[src/rtl/backend_pkg.sv]
// Shared types, constants and helpers for backend_cfg_seq and its serial receiver.
// Frame length depends on whether BACKEND_PARITY_EN is defined at build time.
package backend_pkg;

  typedef enum logic [2:0] {
    IDLE     = 3'd0,
    RST_AMP  = 3'd1,
    RST_CORE = 3'd2,
    RO_WARM  = 3'd3,
    READY    = 3'd4
  } seq_state_e;

  // i_clk cycles without any i_sclk edge before a partial frame is discarded
  localparam int unsigned FRAME_TIMEOUT = 32'd64;

  function automatic int unsigned frame_len(input int unsigned ch_w,
                                            input int unsigned gain_w,
                                            input bit          parity_en);
    frame_len = 32'd2 + ch_w + gain_w + (parity_en ? 32'd1 : 32'd0);
  endfunction

  // Even parity bit for a payload (zero-extended to 32 bits)
  function automatic logic even_parity(input logic [31:0] data);
    even_parity = ^data;
  endfunction

endpackage

[src/rtl/backend_serial_rx.sv]
// Serial configuration receiver: synchronises i_sclk/i_sdin, assembles frames and
// emits a one-cycle frame_valid. BACKEND_PARITY_EN adds a trailing even-parity bit.
module backend_serial_rx
  import backend_pkg::*;
#(
  parameter int CH_W   = 3,
  parameter int GAIN_W = 3
) (
  input  logic              i_clk,
  input  logic              i_resetbAll,
  input  logic              i_sclk,
  input  logic              i_sdin,
  output logic              o_frame_valid,
  output logic [CH_W-1:0]   o_addr,
  output logic [GAIN_W-1:0] o_gain,
  output logic              o_ibias,
  output logic              o_frame_err
);

`ifdef BACKEND_PARITY_EN
  localparam bit PARITY_ON = 1'b1;
`else
  localparam bit PARITY_ON = 1'b0;
`endif

  localparam int FLEN   = int'(frame_len(CH_W, GAIN_W, PARITY_ON));
  localparam int PL     = FLEN - 1;             // bits after the start bit
  localparam int DATA_W = CH_W + GAIN_W + 1;
  localparam int BC_W   = $clog2(FLEN);
  localparam int TO_W   = $clog2(FRAME_TIMEOUT);

  logic              sclk_meta_q, sclk_meta_d;
  logic              sclk_sync_q, sclk_sync_d;
  logic              sclk_prev_q, sclk_prev_d;
  logic              sdin_meta_q, sdin_meta_d;
  logic              sdin_sync_q, sdin_sync_d;
  logic [BC_W-1:0]   bit_cnt_q, bit_cnt_d;
  logic [PL-2:0]     shift_q, shift_d;
  logic [TO_W-1:0]   idle_q, idle_d;
  logic              valid_q, valid_d;
  logic              err_q, err_d;
  logic [CH_W-1:0]   addr_q, addr_d;
  logic [GAIN_W-1:0] gain_q, gain_d;
  logic              ibias_q, ibias_d;

  logic              sclk_rise_s;
  logic              sclk_edge_s;
  logic [PL-1:0]     frame_bits_s;
  logic [DATA_W-1:0] payload_s;
  logic              timeout_s;

  // Next-state logic: synchronisers, bit counter, shift register, timeout, decode
  always_comb begin
    sclk_meta_d  = i_sclk;
    sclk_sync_d  = sclk_meta_q;
    sclk_prev_d  = sclk_sync_q;
    sdin_meta_d  = i_sdin;
    sdin_sync_d  = sdin_meta_q;
    sclk_rise_s  = sclk_sync_q & ~sclk_prev_q;
    sclk_edge_s  = sclk_sync_q ^ sclk_prev_q;
    frame_bits_s = {shift_q, sdin_sync_q};
    payload_s    = frame_bits_s[PL-1 -: DATA_W];
    timeout_s    = (bit_cnt_q != '0) && !sclk_edge_s && (idle_q == TO_W'(FRAME_TIMEOUT - 1));

    bit_cnt_d = bit_cnt_q;
    shift_d   = shift_q;
    valid_d   = 1'b0;
    err_d     = 1'b0;
    addr_d    = addr_q;
    gain_d    = gain_q;
    ibias_d   = ibias_q;

    if (sclk_rise_s) begin
      if (bit_cnt_q == '0) begin
        // only a 1 opens a frame; idle zeros are ignored
        if (sdin_sync_q) begin
          bit_cnt_d = BC_W'(1);
        end else begin
          bit_cnt_d = bit_cnt_q;
        end
      end else if (bit_cnt_q == BC_W'(FLEN - 1)) begin
        bit_cnt_d = '0;
        addr_d    = payload_s[DATA_W-1 -: CH_W];
        gain_d    = payload_s[GAIN_W:1];
        ibias_d   = payload_s[0];
        if (PARITY_ON && (even_parity(32'(payload_s)) != frame_bits_s[0])) begin
          err_d = 1'b1;
        end else begin
          valid_d = 1'b1;
        end
      end else begin
        bit_cnt_d = bit_cnt_q + BC_W'(1);
        shift_d   = frame_bits_s[PL-2:0];
      end
    end else if (timeout_s) begin
      bit_cnt_d = '0;
    end else begin
      bit_cnt_d = bit_cnt_q;
    end

    if (sclk_edge_s || (bit_cnt_q == '0) || timeout_s) begin
      idle_d = '0;
    end else begin
      idle_d = idle_q + TO_W'(1);
    end
  end

  // Receiver state registers
  always_ff @(posedge i_clk or negedge i_resetbAll) begin
    if (!i_resetbAll) begin
      sclk_meta_q <= 1'b0;
      sclk_sync_q <= 1'b0;
      sclk_prev_q <= 1'b0;
      sdin_meta_q <= 1'b0;
      sdin_sync_q <= 1'b0;
      bit_cnt_q   <= '0;
      shift_q     <= '0;
      idle_q      <= '0;
      valid_q     <= 1'b0;
      err_q       <= 1'b0;
      addr_q      <= '0;
      gain_q      <= '0;
      ibias_q     <= 1'b0;
    end else begin
      sclk_meta_q <= sclk_meta_d;
      sclk_sync_q <= sclk_sync_d;
      sclk_prev_q <= sclk_prev_d;
      sdin_meta_q <= sdin_meta_d;
      sdin_sync_q <= sdin_sync_d;
      bit_cnt_q   <= bit_cnt_d;
      shift_q     <= shift_d;
      idle_q      <= idle_d;
      valid_q     <= valid_d;
      err_q       <= err_d;
      addr_q      <= addr_d;
      gain_q      <= gain_d;
      ibias_q     <= ibias_d;
    end
  end

  assign o_frame_valid = valid_q;
  assign o_frame_err   = err_q;
  assign o_addr        = addr_q;
  assign o_gain        = gain_q;
  assign o_ibias       = ibias_q;

endmodule

[src/rtl/backend_cfg_seq.sv]
// NCH-channel backend controller: per-channel gain/bias registers loaded over the
// serial link, plus the GO-triggered power-up sequencer. Parity via BACKEND_PARITY_EN.
module backend_cfg_seq
  import backend_pkg::*;
#(
  parameter int NCH      = 4,
  parameter int GAIN_W   = 3,
  parameter int GAIN_RST = 0,
  parameter int T_AMP    = 8,
  parameter int T_CORE   = 4,
  parameter int T_RO     = 16
) (
  input  logic                  i_clk,
  input  logic                  i_resetbAll,
  input  logic                  i_sclk,
  input  logic                  i_sdin,
  output logic [NCH*GAIN_W-1:0] o_gain,
  output logic [NCH-1:0]        o_Ibias_2x,
  output logic                  o_resetb_amp,
  output logic                  o_resetb_core,
  output logic                  o_enableRO,
  output logic                  o_ready,
  output logic                  o_cfg_err
);

  localparam int CH_W  = $clog2(NCH + 1);
  localparam int CNT_W = $clog2(T_AMP + T_CORE + T_RO + 1);
  localparam logic [CH_W-1:0]       ADDR_GO  = '1;
  localparam logic [NCH*GAIN_W-1:0] GAIN_RV  = {NCH{GAIN_W'(GAIN_RST)}};

  logic              rx_valid_s;
  logic [CH_W-1:0]   rx_addr_s;
  logic [GAIN_W-1:0] rx_gain_s;
  logic              rx_ibias_s;
  logic              rx_err_s;
  logic              go_s;

  logic [NCH*GAIN_W-1:0] gain_q, gain_d;
  logic [NCH-1:0]        ibias_q, ibias_d;
  logic                  cfg_err_q, cfg_err_d;
  seq_state_e            state_q, state_d;
  logic [CNT_W-1:0]      dwell_q, dwell_d;
  logic                  amp_q, amp_d;
  logic                  core_q, core_d;
  logic                  ro_q, ro_d;
  logic                  rdy_q, rdy_d;

  backend_serial_rx #(
    .CH_W   (CH_W),
    .GAIN_W (GAIN_W)
  ) u_rx (
    .i_clk         (i_clk),
    .i_resetbAll   (i_resetbAll),
    .i_sclk        (i_sclk),
    .i_sdin        (i_sdin),
    .o_frame_valid (rx_valid_s),
    .o_addr        (rx_addr_s),
    .o_gain        (rx_gain_s),
    .o_ibias       (rx_ibias_s),
    .o_frame_err   (rx_err_s)
  );

  assign go_s = rx_valid_s && (rx_addr_s == ADDR_GO);

  // Channel register writes; addresses in [NCH, ADDR_GO) match no channel and drop out
  always_comb begin
    gain_d    = gain_q;
    ibias_d   = ibias_q;
    cfg_err_d = cfg_err_q | rx_err_s;
    for (int c = 0; c < NCH; c++) begin
      if (rx_valid_s && (int'(rx_addr_s) == c)) begin
        gain_d[c*GAIN_W +: GAIN_W] = rx_gain_s;
        ibias_d[c]                 = rx_ibias_s;
      end else begin
        gain_d[c*GAIN_W +: GAIN_W] = gain_q[c*GAIN_W +: GAIN_W];
        ibias_d[c]                 = ibias_q[c];
      end
    end
  end

  // Channel and error registers
  always_ff @(posedge i_clk or negedge i_resetbAll) begin
    if (!i_resetbAll) begin
      gain_q    <= GAIN_RV;
      ibias_q   <= '0;
      cfg_err_q <= 1'b0;
    end else begin
      gain_q    <= gain_d;
      ibias_q   <= ibias_d;
      cfg_err_q <= cfg_err_d;
    end
  end

  // Sequencer next state; GO wins from any state and restarts the dwell count
  always_comb begin
    state_d = state_q;
    dwell_d = dwell_q;
    if (go_s) begin
      state_d = RST_AMP;
      dwell_d = '0;
    end else begin
      case (state_q)
        IDLE: begin
          state_d = IDLE;
          dwell_d = '0;
        end
        RST_AMP: begin
          if (dwell_q == CNT_W'(T_AMP - 1)) begin
            state_d = RST_CORE;
            dwell_d = '0;
          end else begin
            dwell_d = dwell_q + CNT_W'(1);
          end
        end
        RST_CORE: begin
          if (dwell_q == CNT_W'(T_CORE - 1)) begin
            state_d = RO_WARM;
            dwell_d = '0;
          end else begin
            dwell_d = dwell_q + CNT_W'(1);
          end
        end
        RO_WARM: begin
          if (dwell_q == CNT_W'(T_RO - 1)) begin
            state_d = READY;
            dwell_d = '0;
          end else begin
            dwell_d = dwell_q + CNT_W'(1);
          end
        end
        READY: begin
          state_d = READY;
          dwell_d = '0;
        end
        default: begin
          state_d = IDLE;
          dwell_d = '0;
        end
      endcase
    end

    // outputs decoded from the next state so they register alongside it
    case (state_d)
      RST_CORE: begin amp_d = 1'b1; core_d = 1'b0; ro_d = 1'b0; rdy_d = 1'b0; end
      RO_WARM:  begin amp_d = 1'b1; core_d = 1'b1; ro_d = 1'b1; rdy_d = 1'b0; end
      READY:    begin amp_d = 1'b1; core_d = 1'b1; ro_d = 1'b1; rdy_d = 1'b1; end
      default:  begin amp_d = 1'b0; core_d = 1'b0; ro_d = 1'b0; rdy_d = 1'b0; end
    endcase
  end

  // Sequencer state and registered control outputs
  always_ff @(posedge i_clk or negedge i_resetbAll) begin
    if (!i_resetbAll) begin
      state_q <= IDLE;
      dwell_q <= '0;
      amp_q   <= 1'b0;
      core_q  <= 1'b0;
      ro_q    <= 1'b0;
      rdy_q   <= 1'b0;
    end else begin
      state_q <= state_d;
      dwell_q <= dwell_d;
      amp_q   <= amp_d;
      core_q  <= core_d;
      ro_q    <= ro_d;
      rdy_q   <= rdy_d;
    end
  end

  assign o_gain        = gain_q;
  assign o_Ibias_2x    = ibias_q;
  assign o_resetb_amp  = amp_q;
  assign o_resetb_core = core_q;
  assign o_enableRO    = ro_q;
  assign o_ready       = rdy_q;
  assign o_cfg_err     = cfg_err_q;

endmodule

[config.mk]
export PLATFORM = asap7
export DESIGN_NAME = backend_cfg_seq
export DESIGN_NICKNAME = d
export VERILOG_FILES = /design/src/rtl/backend_pkg.sv /design/src/rtl/backend_serial_rx.sv /design/src/rtl/backend_cfg_seq.sv
export SDC_FILE = /design/constraint.sdc
export NUM_CORES = 1
export LEC_CHECK = 0
export ABC_AREA = 0
export BUFFER_PORTS_ARGS = -buffer_cell BUFx4_ASAP7_75t_R
export CAP_MARGIN = 40
export CORE_MARGIN = 1
export CORE_UTILIZATION = 30
export CORNER = TC
export CTS_CLUSTER_DIAMETER = 40
export DETAILED_ROUTE_END_ITERATION = 8
export SYNTH_ARGS = -nofsm -noshare
export SYNTH_HDL_FRONTEND = slang
export SYNTH_SLANG_ARGS = --single-unit
[constraint.sdc]
# times in ps, capacitances in fF
create_clock -name i_clk -period 282 [get_ports i_clk]
set_clock_uncertainty 15 [all_clocks]
set_input_delay 56.4 -clock i_clk [delete_from_list [all_inputs] [get_ports i_clk]]
set_output_delay 56.4 -clock i_clk [all_outputs]
set_load 1 [all_outputs]
==> out/summary.json <==
{
  "worst_setup_path": {
    "setup.worst_path.start_class": "flip-flop",
    "critical_path.max_fanout": 7,
    "worst_ep_required_time_ps": 211,
    "critical_path.endpoint_type": "output pin",
    "worstReg2RegEnd": "u_rx.o_gain[1]$_DFFE_PN0P_",
    "setup.worst_path.class": "flip-flop to output pin",
    "critical_register_to_register_path_startpoint": "u_rx.bit_cnt_q[1]$_DFFE_PN0P_",
    "ff2ff_setup_slack_ps": 27,
    "timing.reg2reg.worst_path_depth": 4,
    "cp.arrival_ps": 197
  },
  "timing": {
    "min_period_over_period_pct": 95.05,
    "fmax_ghz": 3.731,
    "timing.setup.tns_ps": 0,
    "timing_max_transition_violations_final": 0,
    "hold_violations": 2,
    "max_slew.worst_pin.slew_ps": 140.2,
    "finalWorstPathRequiredPeriod_ps": 268.0,
    "tightest_slew_margin_relative_to_the_limit_pct": 56.19,
    "hold_ws_ps": -0.5038,
    "setup-violations-final": 0,
    "unrepaired_setup_endpoints_after_global_routing": "no"
  },
  "floorplanning": {
    "die_h_um": 13.14,
    "io_pins": 25,
    "die-width_um": 13.14,
    "core_area_um2": 119.6,
    "fp.dieArea_um2": 172.7,
    "standard_cell_row_count": 40,
    "floorplan.initialDensity_pct": 31.16
  },
  "drt": {
    "routed-via-count": 2244,
    "first_pass_iters": 4,
    "drt.antenna.violating_nets": 0,
    "detail_route.vias_per_cell": 5.514,
    "first_iter_violations": 91,
    "remaining_drc_errors": 0,
    "route.m4.wl_um": 29,
    "finalWirelength_um": 544,
    "m2_length_um": 239,
    "m3_length_um": 266,
    "detail_routed_net_length_per_standard_cell_um": 1.337
  },
  "synth": {
    "post_synth_num_cell_types": 30,
    "ys.warnings.count": 1,
    "synthDominantAreaCellType": "DFFASRHQNx1",
    "syn_inst": 245,
    "yosysSeqAreaShare_pct": 54.95,
    "synth.area.top_cells": "DFFASRHQNx1 55%, NAND2x1 5.9%, AND2x2 4.9%",
    "async_flop_share_pct": 100.0,
    "synth_seq_cells": 54,
    "netlist.area_leader.share_pct": 54.95,
    "netlist_area_um2": 37.25,
    "synth_ff_type": "DFFASRHQNx1",
    "synthesis.area_per_instance_um2": 0.1520
  },
  "clock_network": {
    "clockBufferDepth": 2,
    "insertion_delay_of_the_later_clocked_pin_in_the_worst_skew_pair_ps": 59,
    "clk_pin_slew_worst_setup_hold_paths_ps": 30,
    "clock_tree.htree_level_count": 2,
    "tritoncts.num_buffers": 5,
    "post-cts-setup-buffers": 0,
    "root_buffer": "BUFx4",
    "tritoncts": "done",
    "tritoncts_num_sinks": 54
  },
  "hold_path": {
    "kind_of_path_behind_the_tightest_hold_check": "input port to async pin"
  },
  "cells_and_area": {
    "final_net_count": 330,
    "num_antenna_cells": 0,
    "layout-drive-gt1-share_pct": 28.75,
    "stdcell_count": 407,
    "layout_common_cells": "54 x DFFASRHQNx1, 54 x TIEHIx1, 39 x INVx1, 28 x BUFx4, 25 x NAND2x1",
    "final_util_pct": 37.61,
    "area_delta_synth_final_pct": 20.70
  },
  "power": {
    "irDropWorstVdd_uv": 6451,
    "pwr_density_cell_mw_per_mm2": 16520,
    "p_leak_nw": 30.99,
    "report.power.total_mw": 0.7429
  },
  "run_status": {
    "violated_checks": "negative hold slack",
    "result_of_the_run": "finished with violations"
  },
  "global_route": {
    "first_global_vias": 2139,
    "globalRouteTotalUtil_pct": 3.970,
    "grt_overflow_total": 0,
    "grt_start_max_net_pins": 55,
    "grt_first_pass_wirelength_um": 946
  },
  "placed_design": {
    "numPortBuffers": 23,
    "gp_congestion": 0.5230,
    "dp.cells": 397,
    "detailedPlacementHpwl_um": 399
  },
  "run": {
    "drv_cap": 0
  }
}
[how the worst max path moves through the flow]
| stage | end | slack (ps) | from |
|---|---|---|---|
| 2_1_floorplan | o_enableRO$_DFF_PN0_ | 19 | dwell_q[0]$_DFF_PN0_ |
| 3_3_place_gp | u_rx.shift_q[0]$_DFFE_PN0P_ | 31 | u_rx.bit_cnt_q[2]$_DFFE_PN0P_ |
| 3_5_place_dp | u_rx.o_gain[1]$_DFFE_PN0P_ | 26 | u_rx.bit_cnt_q[0]$_DFFE_PN0P_ |
| 4_1_cts | o_ready | 13 | o_ready$_DFF_PN0_ |
| 5_1_grt | o_ready | 7 | o_ready$_DFF_PN0_ |
| 6_report | o_ready | 14 | o_ready$_DFF_PN0_ |
[cells in the mapped netlist, drive strengths merged (2+ instances only)]
cell and number:
OR5 3, OR3 4, NOR2 3, AOI21 14, XNOR2 2, AO21 4, AND4 3, NAND2 25
AND2 21, INV 40, XOR2 2, BUF 11, DFFASRHQN 54, AO32 3, OR4 8, OA21 17
OA31 2, OR2 7, OA211 2, AND3 12
[routing by layer]
layer  GRT usage (%)  share of wire [%]  up-vias
M6                 0                  0        0
M3             7.762                 49       73
M1                 -                  -      897
M4             1.198                5.3       15
M7                 0                  0        -
M5            0.9320                1.5        0
M2             9.500                 44     1259
[critical path: stages, from the launching register on]
cell         delay (ps)
DFFASRHQNx1          84
INVx1                24
BUFx4                29
[metrics by stage]
stage	instance area [um^2]	setup WS (ps)
4_1_cts	44.96	13.03
2_1_floorplan	39.57	19.07
3_3_place_gp	43.92	31.39
6_report	44.96	13.97
5_1_grt	44.96	6.651
3_5_place_dp	43.92	26.33
[timing repair]
item | in CTS | in global routing
hold buffers | 2 | 0
resized for setup | 0 | 0
endpoints found under the hold margin | 2 | 0
[cell type report]
class	instances	area, um^2
tap	80	2.333
sequential	54	20.47
timing repair buffer	32	3.106
clock inverter	2	0.1895
clock buffer	6	0.7144
tie	55	2.406
fill	601	74.59
inverter	40	1.764
multi-input combinational	138	13.98
[registers in the layout, summed over array words and instances, names as in the netlist, 2 cells and up]
| signal | count |
|---|---|
| u_rx.o_addr | 3 |
| state_q | 2 |
| u_rx.shift_q | 6 |
| o_Ibias_2x | 4 |
| o_gain | 12 |
| u_rx.bit_cnt_q | 3 |
| dwell_q | 5 |
| u_rx.idle_q | 6 |
| u_rx.o_gain | 3 |
[cells by family after synthesis]
family	share of synthesized area (%)
AOI/OAI and AO/OA	13.78
other	0.2348
DFF	54.95
and+or+nand+nor	22.04
xor gates and xnor gates	1.722
buffers and inverters	7.280
[power by group]
part / switching [mW] / internal (mW)
combinational: 0.113 / 0.160
sequential: 0.0628 / 0.281
clock: 0.0740 / 0.0513
(Power assumes the default switching activity.)
